File: src/rtl/ifu_fetch_if.sv
// Instruction-fetch bus bundle: memory request/response channel plus the
// fetched-instruction handshake towards decode.
interface ifu_fetch_if #(
  parameter int PC_WIDTH   = 32,
  parameter int INST_WIDTH = 32
);
  logic                  imem_req_valid;
  logic                  imem_req_ready;
  logic [PC_WIDTH-1:0]   imem_req_addr;
  logic                  imem_resp_valid;
  logic [INST_WIDTH-1:0] imem_resp_data;
  logic                  imem_resp_err;
  logic                  inst_valid;
  logic                  inst_ready;
  logic [INST_WIDTH-1:0] inst;
  logic [PC_WIDTH-1:0]   inst_pc;
  logic                  inst_err;

  // Fetch-stage side
  modport master (
    output imem_req_valid, imem_req_addr, inst_valid, inst, inst_pc, inst_err,
    input  imem_req_ready, imem_resp_valid, imem_resp_data, imem_resp_err, inst_ready
  );

  // Memory/decode side
  modport slave (
    input  imem_req_valid, imem_req_addr, inst_valid, inst, inst_pc, inst_err,
    output imem_req_ready, imem_resp_valid, imem_resp_data, imem_resp_err, inst_ready
  );
endinterface

File: src/rtl/ifu_fetch.sv
// Instruction-fetch stage: one memory read per PC, registered instruction to
// decode, PC-advance control, and drop of a read made stale by a redirect.
module ifu_fetch #(
  parameter int PC_WIDTH   = 32,
  parameter int INST_WIDTH = 32
) (
  input  logic                clk,
  input  logic                rst,
  input  logic [PC_WIDTH-1:0] pc,
  input  logic                flush,
  output logic                pc_enable,
  ifu_fetch_if.master         bus
);

  typedef enum logic [1:0] {
    CAPTURE = 2'd0,
    REQ     = 2'd1,
    WAIT    = 2'd2,
    HOLD    = 2'd3
  } state_t;

  state_t                state_q, state_d;
  logic                  kill_q, kill_d;
  logic                  capture;
  logic [PC_WIDTH-1:0]   req_addr_q;
  logic [INST_WIDTH-1:0] inst_q;
  logic [PC_WIDTH-1:0]   inst_pc_q;
  logic                  inst_err_q;

  always_ff @(posedge clk or negedge rst) begin
    if (!rst) begin
      state_q    <= CAPTURE;
      kill_q     <= 1'b0;
      req_addr_q <= '0;
      inst_q     <= '0;
      inst_pc_q  <= '0;
      inst_err_q <= 1'b0;
    end else begin
      state_q <= state_d;
      kill_q  <= kill_d;
      // A flushed CAPTURE samples a stale PC, but the FSM stays in CAPTURE
      // and resamples the redirected PC on the following cycle.
      if (state_q == CAPTURE) req_addr_q <= pc;
      if (capture) begin
        inst_q     <= bus.imem_resp_data;
        inst_err_q <= bus.imem_resp_err;
        inst_pc_q  <= req_addr_q;
      end
    end
  end

  always_comb begin
    state_d = state_q;
    kill_d  = kill_q;
    capture = 1'b0;
    case (state_q)
      CAPTURE: state_d = flush ? CAPTURE : REQ;
      REQ: begin
        // Request is never withdrawn; its response is dropped later instead.
        if (flush) kill_d = 1'b1;
        if (bus.imem_req_ready) state_d = WAIT;
      end
      WAIT: begin
        if (bus.imem_resp_valid) begin
          if (kill_q) begin
            kill_d  = 1'b0;
            state_d = CAPTURE;
          end else if (flush) begin
            state_d = CAPTURE;
          end else begin
            capture = 1'b1;
            state_d = HOLD;
          end
        end else if (flush) begin
          kill_d = 1'b1;
        end
      end
      HOLD: if (flush || bus.inst_ready) state_d = CAPTURE;
      default: state_d = CAPTURE;
    endcase
  end

  assign pc_enable          = flush | ((state_q == HOLD) & bus.inst_ready);
  assign bus.imem_req_valid = (state_q == REQ);
  assign bus.imem_req_addr  = req_addr_q;
  assign bus.inst_valid     = (state_q == HOLD);
  assign bus.inst           = inst_q;
  assign bus.inst_pc        = inst_pc_q;
  assign bus.inst_err       = inst_err_q;

  a_valid_exclusive: assert property (@(posedge clk) disable iff (!rst)
    !(bus.imem_req_valid && bus.inst_valid));

  a_req_stable: assert property (@(posedge clk) disable iff (!rst)
    (bus.imem_req_valid && !bus.imem_req_ready) |=>
      (bus.imem_req_valid && $stable(bus.imem_req_addr)));

endmodule

File: src/flat_wrapper.sv
// flat-port wrapper written by rule: the top's interface ports become plain ports
module ifu_fetch_flat 
#(
  parameter int PC_WIDTH   = 32,
  parameter int INST_WIDTH = 32
)
  (clk, rst, pc, flush, pc_enable, bus_imem_req_valid, bus_imem_req_addr, bus_inst_valid, bus_inst, bus_inst_pc, bus_inst_err, bus_imem_req_ready, bus_imem_resp_valid, bus_imem_resp_data, bus_imem_resp_err, bus_inst_ready);
  ifu_fetch_if #(.PC_WIDTH(PC_WIDTH), .INST_WIDTH(INST_WIDTH)) bus_i ();
  input  logic clk;
  input  logic rst;
  input  logic [PC_WIDTH-1:0] pc;
  input  logic flush;
  output logic pc_enable;
  output wire logic [$bits(bus_i.imem_req_valid)-1:0] bus_imem_req_valid;
  output wire logic [$bits(bus_i.imem_req_addr)-1:0] bus_imem_req_addr;
  output wire logic [$bits(bus_i.inst_valid)-1:0] bus_inst_valid;
  output wire logic [$bits(bus_i.inst)-1:0] bus_inst;
  output wire logic [$bits(bus_i.inst_pc)-1:0] bus_inst_pc;
  output wire logic [$bits(bus_i.inst_err)-1:0] bus_inst_err;
  input wire logic [$bits(bus_i.imem_req_ready)-1:0] bus_imem_req_ready;
  input wire logic [$bits(bus_i.imem_resp_valid)-1:0] bus_imem_resp_valid;
  input wire logic [$bits(bus_i.imem_resp_data)-1:0] bus_imem_resp_data;
  input wire logic [$bits(bus_i.imem_resp_err)-1:0] bus_imem_resp_err;
  input wire logic [$bits(bus_i.inst_ready)-1:0] bus_inst_ready;
  assign bus_imem_req_valid = bus_i.imem_req_valid;
  assign bus_imem_req_addr = bus_i.imem_req_addr;
  assign bus_inst_valid = bus_i.inst_valid;
  assign bus_inst = bus_i.inst;
  assign bus_inst_pc = bus_i.inst_pc;
  assign bus_inst_err = bus_i.inst_err;
  assign bus_i.imem_req_ready = bus_imem_req_ready;
  assign bus_i.imem_resp_valid = bus_imem_resp_valid;
  assign bus_i.imem_resp_data = bus_imem_resp_data;
  assign bus_i.imem_resp_err = bus_imem_resp_err;
  assign bus_i.inst_ready = bus_inst_ready;
  ifu_fetch #(.PC_WIDTH(PC_WIDTH), .INST_WIDTH(INST_WIDTH)) u_core (.clk(clk), .rst(rst), .pc(pc), .flush(flush), .pc_enable(pc_enable), .bus(bus_i));
endmodule
File: config.mk
export PLATFORM = asap7
export DESIGN_NAME = ifu_fetch_flat
export DESIGN_NICKNAME = d
export VERILOG_FILES = /design/src/rtl/ifu_fetch_if.sv /design/src/rtl/ifu_fetch.sv /design/src/flat_wrapper.sv
export SDC_FILE = /design/constraint.sdc
export NUM_CORES = 1
export LEC_CHECK = 0
export BUFFER_PORTS_ARGS = -buffer_cell BUFx2_ASAP7_75t_R
export CAP_MARGIN = 20
export CORE_MARGIN = 1
export CORE_UTILIZATION = 54
export CORNER = BC
export CTS_BUF_LIST = BUFx8_ASAP7_75t_R
export DETAILED_ROUTE_END_ITERATION = 10
export GPL_TIMING_DRIVEN = 0
export HOLD_SLACK_MARGIN = 10.0
export PLACE_DENSITY = 0.95
export SLEW_MARGIN = 30
export SYNTH_ARGS = -nofsm -noshare
export SYNTH_HDL_FRONTEND = slang
export SYNTH_SLANG_ARGS = --single-unit
File: constraint.sdc
# times in ps, capacitances in fF
create_clock -name clk -period 181 [get_ports clk]
set_input_delay 18.1 -clock clk [delete_from_list [all_inputs] [get_ports clk]]
set_output_delay 18.1 -clock clk [all_outputs]
set_load 5 [all_outputs]
=== After elaboration in Yosys (flattened, before gate mapping) ===
Index checks and enable logic that the tools add are counted.

* Output and inout bits: 100
* Input port bits: 71
* Word-level logic and storage cells: 32
* Register bits: 100

* Reductions and logical operators: 4
* Muxes and demuxes: 14
* Eq/ne operators: 6
* Bitwise operators: 2

{| class="wikitable"
|+ Operators with widths
! operator !! number
|-
| 2-bit two-way mux || 5
|-
| 2-bit case mux with 4 select lines || 1
|-
| 1-bit two-way mux || 7
|-
| 2-bit equality test (second input constant) || 2
|-
| 2-bit by 1-bit != test with 1-bit output (second input constant) || 2
|-
| 3-bit AND reduction || 1
|-
| 2-bit by 1-bit equality test with 1-bit output (second input constant) || 1
|-
| 2-bit logical NOT || 1
|-
| 2-bit != test (second input constant) || 1
|-
| 1-bit case mux with 2 select lines || 1
|-
| 2-bit nonzero test || 1
|-
| 1-bit bitwise AND || 1
|-
| 1-bit logical OR || 1
|-
| 1-bit OR || 1
|}

=== Longest topological paths before layout ===
Gate-level depths: netlist of the first run.

* Word-level depth: 4
* Gate-level depth with buffers: 6
* Depth with buffers taken out: 3

=== Worst setup path after synthesis of the first run ===
No wires, ideal clock.

* Path type: register to register
* Start point: reg u_core.state_q[1]
* End point: reg u_core.inst_q[0], in the netlist u_core.bus.inst[0]
* Arrival: 148.7 ps
* Slack: 17.6 ps
* Path buffers: 2
* Stages on the path, launching flop included: 6
* Setup time: 14.7 ps
* Data required time: 166.3 ps
* Clock period less this slack: 163.4 ps
* Cell sequence: DFFASRHQNx1 INVx2 AND5x2 BUFx6f BUFx6f OA21x2

* Longest elaborated chain between the ends: 2

{| class="wikitable"
|+ RTL lines
! what !! RTL line !! text
|-
| start, declared || ifu_fetch.sv:22 || <nowiki>state_t state_q, state_d;</nowiki>
|-
| start signal, assigned || ifu_fetch.sv:39 || <nowiki>state_q <= state_d;</nowiki>
|-
| 2-bit equality test || ifu_fetch.sv:56 || <nowiki>case (state_q)</nowiki>
|-
| 1-bit two-way mux || ifu_fetch.sv:56 ||
|-
| end signal, assigned || ifu_fetch.sv:45 || <nowiki>inst_q <= bus.imem_resp_data;</nowiki>
|-
| end, declared || ifu_fetch.sv:26 || <nowiki>logic [INST_WIDTH-1:0] inst_q;</nowiki>
|}

No other way between the ends.
A chain may end at the register's enable or synchronous reset.

=== Worst setup path after layout of the first run ===
* Start point: reg u_core.state_q[1]
* End point: reg u_core.inst_pc_q[10], in the netlist u_core.bus.inst_pc[10]

* Longest elaborated chain between the ends: 2

{| class="wikitable"
|+ RTL lines
! what !! RTL line !! text
|-
| 2-bit equality test || ifu_fetch.sv:56 ||
|-
| 1-bit two-way mux || ifu_fetch.sv:56 ||
|-
| end signal, assigned || ifu_fetch.sv:47 || <nowiki>inst_pc_q <= req_addr_q;</nowiki>
|-
| end, declared || ifu_fetch.sv:27 || <nowiki>logic [PC_WIDTH-1:0] inst_pc_q;</nowiki>
|}

No other way between the ends.

==> impl_metrics.toml, run 1 <==
[route]
drtIter0Drc = 111
firstDrtPassIters = 4
route.detailed.drc = 0
avgRoutedWirePerCell_um = 2.07
vias = 6035
drtAntennaViolNets = 0
vias_per_cell = 6.64
drt_wl_total_um = 1880

[worst_setup_path]
critical_path_class = "flop to flop"
rr_startpoint = "u_core.state_q[1]"
crit_path_start_kind = "flop"
required_ps = 208
cp-startpoint = "u_core.state_q[1]"
cp_max_fo = 10
critPathCaptureType = "flop"
cp_data_arrival_time_ps = 204

[clock_network]
cts.path.max_buffers = 2
cts_buffers = 9
cts_max_level = 3
cts_sinks = 100
cts_tree = "built"
path_clk_slew_ps = 14
clock_latency_ps = 42
root_buffer = "BUFx8"

[synthesis]
synth.cell_area_um2 = 68.8
syn_avg_cell_area_um2 = 0.149
synth_cell_type_count = 19
synth-seq-cells = 100
synth_warnings = 1
yosysSeqAreaShare_pct = 55.1
syn_inst = 461

[timing]
max_freq_ghz = 5.65
final_max_slew_viol_count = 0
min_period_ps = 177
worstMarginPinSlew_ps = 86.0
max_slew_margin_pct = 73.1
hold_ws_ps = 12.1
rsz0062_at_grt = "no"
hold_viol = 0
setup_tns_ps = 0
setup_violations = 0
finClkSkew_ps = 2.43
post-route-period-util_pct = 97.9

[die]
die_width_um = 13.3
die_h_um = 13.3
core_um2 = 124
io_pins = 171
dieArea_um2 = 177
row_count = 41
start_util_pct = 55.3

[power_and_ir_drop]
powerDensity_nw_per_um2 = 54200
irDropWorstVdd_mv = 29.2
p_leak_uw = 0.0439

[finish]
nets = 896
drive_gt1_share_pct = 46.7
postLayoutCoreUtil_pct = 77.9
area_delta_synth_final_pct = 40.8
diodes = 0

[global_route]
grt_pass1_wl_um = 2890
grt_util_all_layers_pct = 12.8
grt_overflow = 0
grt_pass1_vias = 5906
grt_max_degree = 43

[placement]
gp_congestion = 0.572
io_buffers = 170
place_hpwl_um = 1300

[min_path]
worstHoldStart = "pc[19]"
hold_class = "input pin to flop"

[outcome]
status = "finished, final reports clean"

[run]
maxCapViolations = 0
cell families (layout without fill, tap and decap cells):
kind of cell	Yosys count	count (layout)	share of synthesized area, %
simple gates	108	108	16.9
flops	100	100	55.1
other cells	1	100	0.0636
buf+inv	145	412	12.6
compound gates	107	107	15.3
power by group:
part / internal (µW) / leakage (µW) / switching, µW
Combinational: 1210 / 0.0303 / 1780
Clock: 280 / 0.00177 / 269
Sequential: 1500 / 0.0118 / 211
Total: 2990 / 0.0439 / 2260
synth_stat cells, drive strengths merged:
library cell | n | share of area, %
INV | 102 | 6.5
AND5 | 1 | 0.42
BUF | 43 | 6.1
NOR2 | 33 | 4.2
AOI21 | 3 | 0.51
NAND2 | 1 | 0.21
TIEHI | 1 | 0.064
AND2 | 3 | 0.38
DFFASRHQN | 100 | 55
AO21 | 34 | 4.3
OR5 | 65 | 11
AND3 | 2 | 0.25
OA21 | 69 | 10
AOI211 | 1 | 0.25
OR3 | 3 | 0.38
placed cells by master (no fill, tap or decap), types with 13 or more instances in the layout:
cell and count:
BUFx2 266, INVx1 100, DFFASRHQNx1 100, TIEHIx1 100, OA21x2 69, OR5x1 65
AO21x1 34, NOR2x1 33, BUFx6f 15, BUFx3 13
metal layers:
| metal | wire length (µm) | vias up | track usage, % | share of wire, % |
|---|---|---|---|---|
| M2 | 537 | 3134 | 25.9 | 29 |
| M4 | 280 | 113 | 4.45 | 15 |
| M7 | 0 | - | 0 | 0 |
| M1 | - | 2176 | - | - |
| M3 | 957 | 610 | 27.4 | 51 |
| M6 | 1 | 0 | 0 | 0.053 |
| M5 | 104 | 2 | 5.26 | 5.5 |
critical path, cell delays in order, from the launching register on:
cell,delay (ps)
DFFASRHQNx1,50
BUFx3,23
INVx4,11
AND5x2,27
BUFx6f,17
BUFx6f,16
OA21x2,17
area by class of cell:
type	instances	area [µm²]
sequential	100	37.9
fill	538	27.5
multi-input combinational	215	22.1
timing repair buffer	255	19.3
inverter	102	4.52
tie	100	4.37
buffer	42	4.21
tap	82	2.39
clock buffer	11	1.92
clock inverter	2	0.146
what timing repair did:
item,CTS,global route
gates resized for setup,2,4
hold buffers,71,1
hold endpoints to repair,59,1
cloned,0,1
endpoints found under the setup margin,18,52
setup buffers,3,7
final timing paths:
| kind | endpoint | cells after the start | slack, ps |
|---|---|---|---|
| max reg2reg | u_core.bus.inst_pc[10] | 6 | 4 |
| min reg2reg | u_core.bus.inst_pc[8] | 2 | 49 |
| min in group asynchronous | u_core.bus.inst[11] | 5 | 21 |
| max | u_core.bus.inst_pc[10] | 6 | 4 |
| max in group asynchronous | u_core.bus.inst_pc[11] | 5 | 119 |
| min | u_core.bus.imem_req_addr[19] | 4 | 12 |
flip-flops by register name, indices dropped and copies added, names as in the netlist:
signal                    cells
u_core.bus.inst              32
u_core.bus.imem_req_addr     32
u_core.bus.inst_pc           32
u_core.bus.inst_err           1
u_core.state_q                2
u_core.kill_q                 1
metrics by stage:
step                instance area (µm²)  instances  total power (µW)  setup slack (ps)
detailed placement                 88.6        814              4580              2.19
global placement                   87.9        812              4530              1.74
global route                       96.9        909              5390             0.471
finish                             96.9        909              5250              3.88
CTS                                96.1        900              5180            0.0158
floorplan                          73.1        560              3840              17.6
Power figures use the tool's default switching activity.
==> inputs of run 2 (changes only) <==
Settings changed: CORE_UTILIZATION 54 to 52, CTS_BUF_LIST BUFx8_ASAP7_75t_R to unset, PLACE_DENSITY 0.95 to 0.92, REMOVE_ABC_BUFFERS set to 1.
==> impl_metrics.toml, run 2 (synthesized netlist as in run 1, its figures left out) <==
[clock_network]
cts_buffers = 9
path_clk_slew_ps = 21
clock_latency_ps = 49
cts_tree = "built"
cts_sinks = 100
cts.path.max_buffers = 2
cts_max_level = 3
root_buffer = "BUFx4"

[power_and_ir_drop]
p_leak_uw = 0.0462
swShare_pct = 43.9
power_frac_seq_pct = 31.3
clock_power_share_pct = 10.1
power_switching_uw = 2400
powerDensity_nw_per_um2 = 53900
irDropWorstVdd_mv = 21.7
p_int_uw = 3060
comb_power_share_pct = 58.7

[timing]
hold_ws_ps = 15.4
worst_slack_ps = -10.8
rsz0062_at_grt = "yes"
min_period_ps = 192
setup_tns_ps = -416
setup_violations = 64
post-route-period-util_pct = 106
finClkSkew_ps = 3.24
final_max_slew_viol_count = 0
max_slew_margin_pct = 46.4
max_freq_ghz = 5.22
hold_viol = 0
worstMarginPinSlew_ps = 172

[die]
die_h_um = 13.5
row_count = 42
start_util_pct = 53.0
io_pins = 171
dieArea_um2 = 182
core_um2 = 130
die_width_um = 13.5

[route]
drt_wl_total_um = 2110
drtAntennaViolNets = 0
drtIter0Drc = 109
vias_per_cell = 6.94
avgRoutedWirePerCell_um = 2.20
route.detailed.drc = 0
vias = 6650
firstDrtPassIters = 4

[worst_setup_path]
crit_path_cell_trace = "BUFx3, INVx1, AND5x2, OA21x2"
critical_path_class = "input pin to flop"
required_ps = 216
crit_buf_inv = 2
slowest_stage = "AND5x2"
critPathCaptureType = "flop"
path_delay_family = "buffers and inverters"
crit_path_start_kind = "input pin"
cp_data_arrival_time_ps = 227
slowest_delay_ps = 55
cp_max_fo = 71

[placement]
place_hpwl_um = 1060
placed_cells = 776
io_buffers = 170
gp_congestion = 0.550

[global_route]
grt_max_degree = 72
grt_pass1_vias = 6095
grt_pass1_wl_um = 3140
grt_util_all_layers_pct = 13.7
grt_overflow = 0

[finish]
drive_gt1_share_pct = 50.3
layout.cells.most_common = "BUFx2"
nets = 940
final_cell_mix = "BUFx2, DFFASRHQNx1, TIEHIx1"
fin_cells = 958
postLayoutCoreUtil_pct = 78.1
area_delta_synth_final_pct = 47.3
diodes = 0

[min_path]
hold_class = "input pin to flop"

[outcome]
status = "finished, violations left"
failed_checks = "setup timing"

[run]
maxCapViolations = 0
-- run 2: cell count changes in the layout (fill, tap and decap cells not counted), moves of 2 or more --
cell and delta:
BUFx8 -8, BUFx3 +4, BUFx6f -8, AND2x4 +2, AND5x2 +3, BUFx12 +2, NOR2x2 +6, BUFx4 +9
NOR2x1 -6, NAND2x2 +3, BUFx2 +39
-- run 2: through the flow --
stage,worst slack [ps],area (µm²),total power (µW)
after floorplan,-138,68.9,3670
after global placement,-187,83.7,4370
after detailed placement,-96.4,85.0,4460
after CTS,2.44,100,5300
after global routing,-4.62,101,5590
final,-10.8,101,5460
-- run 2: cell type report --
class	count	area [µm²]
sequential	100	37.9
timing repair buffer	333	25.9
clock buffer	14	1.91
tie	100	4.37
inverter	102	4.52
tap	84	2.45
multi-input combinational	223	24.2
fill	448	28.5
clock inverter	2	0.146
-- run 2: tightest hold or removal path, cell delays in order --
cell and delay, ps:
BUFx2 11, BUFx2 12, BUFx2 12, AO21x1 14
BUFx2 12
-- run 2: repair_timing --
action,CTS,global route
endpoints found under the hold margin,168,0
setup buffers,15,4
hold buffers,139,0
gates cloned,6,2
setup endpoints to repair,102,48
pin swaps,3,4
gates resized for setup,10,10
-- run 2: worst paths after layout --
check | from | end | slack (ps) | depth (start not counted)
setup / recovery | flush | u_core.bus.inst_pc[8] | -11 | 4
hold / removal | pc[15] | u_core.bus.imem_req_addr[15] | 15 | 5
setup reg to reg | u_core.state_q[0] | u_core.bus.inst_pc[8] | -3 | 5
hold reg to reg | u_core.bus.inst[29] | u_core.bus.inst[29] | 50 | 2
max in group asynchronous | rst | u_core.bus.imem_req_addr[10] | 97 | 6
min in group asynchronous | rst | u_core.bus.inst[31] | 19 | 5
-- run 2: power by group through the flow --
stage	logic [µW]	clock network [µW]	registers (µW)
CTS	3060	544	1690
finish	3210	550	1710
detailed placement	2710	0	1750
global route	3300	568	1720
global placement	2570	0	1800
floorplan	1910	0	1760
-- run 2: routing by layer --
metal  vias to the layer above  routed length [µm]  GRT usage, %
M7                           -                   0             0
M6                           0                   0             0
M5                           0                  91          4.48
M4                         113                 335          4.55
M3                         777                1090          29.3
M2                        3476                 592          28.6
M1                        2284                   -             -
==> inputs of run 3 (changes only) <==
Settings changed: ABC_AREA set to 1, CORE_UTILIZATION 52 to 53, PLACE_DENSITY 0.92 to 0.93, REMOVE_ABC_BUFFERS 1 to unset.
==> impl_metrics.toml, run 3 <==
[global_route]
grt_pass1_vias = 6102
grt_pass1_wl_um = 2950
grt_overflow = 0
grt_util_all_layers_pct = 12.1
grt_max_degree = 42

[power_and_ir_drop]
powerDensity_nw_per_um2 = 48400
p_leak_uw = 0.0635
p_int_uw = 2970
power_switching_uw = 2620
power_frac_seq_pct = 29.0
comb_power_share_pct = 61.9
power_uw = 5590
clock_power_share_pct = 9.2
swShare_pct = 46.8
irDropWorstVdd_mv = 21.4

[min_path]
holdPathStages = 5
hold_class = "input pin to flop"

[timing]
finClkSkew_ps = 5.08
final_max_slew_viol_count = 0
setup_violations = 22
worst_slack_ps = -3.98
post-route-period-util_pct = 102
setup_tns_ps = -34.6
worstMarginPinSlew_ps = 138
max_slew_margin_pct = 56.9
hold_viol = 0
min_period_ps = 185
rsz0062_at_grt = "yes"
max_freq_ghz = 5.41

[worst_setup_path]
reg2regPathDepth = 9
critPathCaptureType = "flop"
crit_path_start_kind = "flop"
critical_path_class = "flop to flop"
cp_data_arrival_time_ps = 222
cp_max_fo = 11
r2r_slack_ps = -4
required_ps = 218

[clock_network]
cts_sinks = 100
cts_buffers = 9
cts_tree = "built"
path_clk_slew_ps = 25
root_buffer = "BUFx4"
cts_max_level = 3
cts.path.max_buffers = 2
clock_latency_ps = 52

[synthesis]
synth.most_common_cell = "NAND2x1"
yosysSeqAreaShare_pct = 50.6
syn_inst = 509
synth_warnings = 1
synth_top_cell_area_share_pct = 50.6
synth_cell_type_count = 21
syn_avg_cell_area_um2 = 0.147
synth_ff_type = "DFFASRHQNx1"
ys_top_cells_by_area = "DFFASRHQNx1, NAND2x1, NAND2x2, INVx1, NOR2x1"
yosysTopAreaCell = "DFFASRHQNx1"
synth-async-reset-ratio_pct = 100
synth-seq-cells = 100
synth_commonest_cells = "NAND2x1, INVx1, DFFASRHQNx1"
synth.cell_area_um2 = 74.9

[route]
vias_per_cell = 5.81
route.detailed.drc = 0
drt_wl_total_um = 2120
firstDrtPassIters = 4
vias = 6424
avgRoutedWirePerCell_um = 1.92
drtIter0Drc = 121
drtAntennaViolNets = 0

[finish]
area_delta_synth_final_pct = 54.1
drive_gt1_share_pct = 50.8
fillers = 505
layout.cells.most_common = "BUFx2"
diodes = 0
final_cell_mix = "BUFx2, NAND2x1, INVx1"
nets = 1085

[outcome]
status = "finished, violations left"
failed_checks = "setup timing"

[die]
start_util_pct = 54.6
dieArea_um2 = 193
core_um2 = 137
io_pins = 171
die_width_um = 13.9
die_h_um = 13.9
row_count = 43

[run]
maxCapViolations = 0

[placement]
io_buffers = 170
place_hpwl_um = 1130
gp_congestion = 0.577
[run 3: cell count changes after synthesis, moves of 8 or more]
cell and change:
NAND2x1 +128, BUFx2 -22, NAND2x2 +71, BUFx6f -12, NOR2x1 +8, OR5x1 -65
OA21x2 -69
[run 3: power groups by stage]
stage                     Clock, µW  Combinational, µW  Sequential [µW]
after CTS                       506               3300             1610
after floorplan                   0               2320             1620
after global placement            0               2960             1640
final                           512               3460             1620
after global routing            535               3570             1640
after detailed placement          0               2990             1640
[run 3: worst paths after layout]
path / from / to
max: u_core.state_q[1] / u_core.bus.inst[28]
min: pc[0] / u_core.bus.imem_req_addr[0]
max reg2reg: u_core.state_q[1] / u_core.bus.inst[28]
min reg2reg: u_core.bus.inst_pc[24] / u_core.bus.inst_pc[24]
max in group asynchronous: rst / u_core.bus.inst_pc[8]
min in group asynchronous: rst / u_core.bus.inst[7]
[run 3: what timing repair did]
action / 4_1_cts / 5_1_grt
setup endpoints to repair: 60 / 66
resized for setup: 6 / 29
hold endpoints to repair: 109 / 33
cloned: 0 / 4
setup buffers: 3 / 6
hold buffers: 178 / 33
pin swaps: 16 / 12
[run 3: layout make-up]
| class | count | area (µm²) | share of cell area [%] |
|---|---|---|---|
| Timing Repair Buffer | 396 | 29.8 | 25.8 |
| Inverter | 103 | 4.56 | 3.95 |
| Sequential cell | 100 | 37.9 | 32.8 |
| Tie cell | 100 | 4.37 | 3.79 |
| Clock buffer | 10 | 1.15 | 0.998 |
| Tap cell | 86 | 2.51 | 2.17 |
| Multi-Input combinational cell | 283 | 29.8 | 25.8 |
| Clock inverter | 6 | 1.25 | 1.09 |
| Buffer | 21 | 4.05 | 3.51 |
[run 3: logic make-up (layout without fill, tap and decap cells)]
family	Yosys count	in the layout	share of synthesized area, %
flip-flops	100	100	50.6
other	1	100	0.0584
AND/OR/NAND/NOR	245	245	34.4
buffers and inverters	125	536	10.3
AO/OA/AOI/OAI	38	38	4.63
[run 3: routing by layer]
layer,vias up,wire length (µm),GRT usage [%]
M4,128,219,3.98
M1,2355,-,-
M5,0,143,6.21
M3,523,1120,25.8
M2,3418,638,23.3
M6,0,0,0
M7,-,0,0
[run 3: critical path, stage by stage (launching register included)]
cell	delay [ps]
DFFASRHQNx1	45
BUFx6f	18
INVx4	7
NAND2x2	10
NOR2x2	13
NAND2x2	14
BUFx12f	18
BUFx12f	17
NAND2x1	11
NAND2x2	9
[run 3: through the flow]
step | setup slack [ps] | instance area, µm² | utilization [%] | cells | hold WS, ps
after floorplan | 0.861 | 79.2 | - | 608 | 1.20
after global placement | -11.6 | 94.1 | 68.6 | 864 | 32.7
after detailed placement | -13.3 | 94.8 | 69.0 | 866 | 33.0
after CTS | -1.94 | 111 | 80.6 | 1063 | -0.414
after global routing | -7.93 | 115 | 84.1 | 1105 | 10.8
final | -3.98 | 115 | 84.1 | 1105 | 13.0
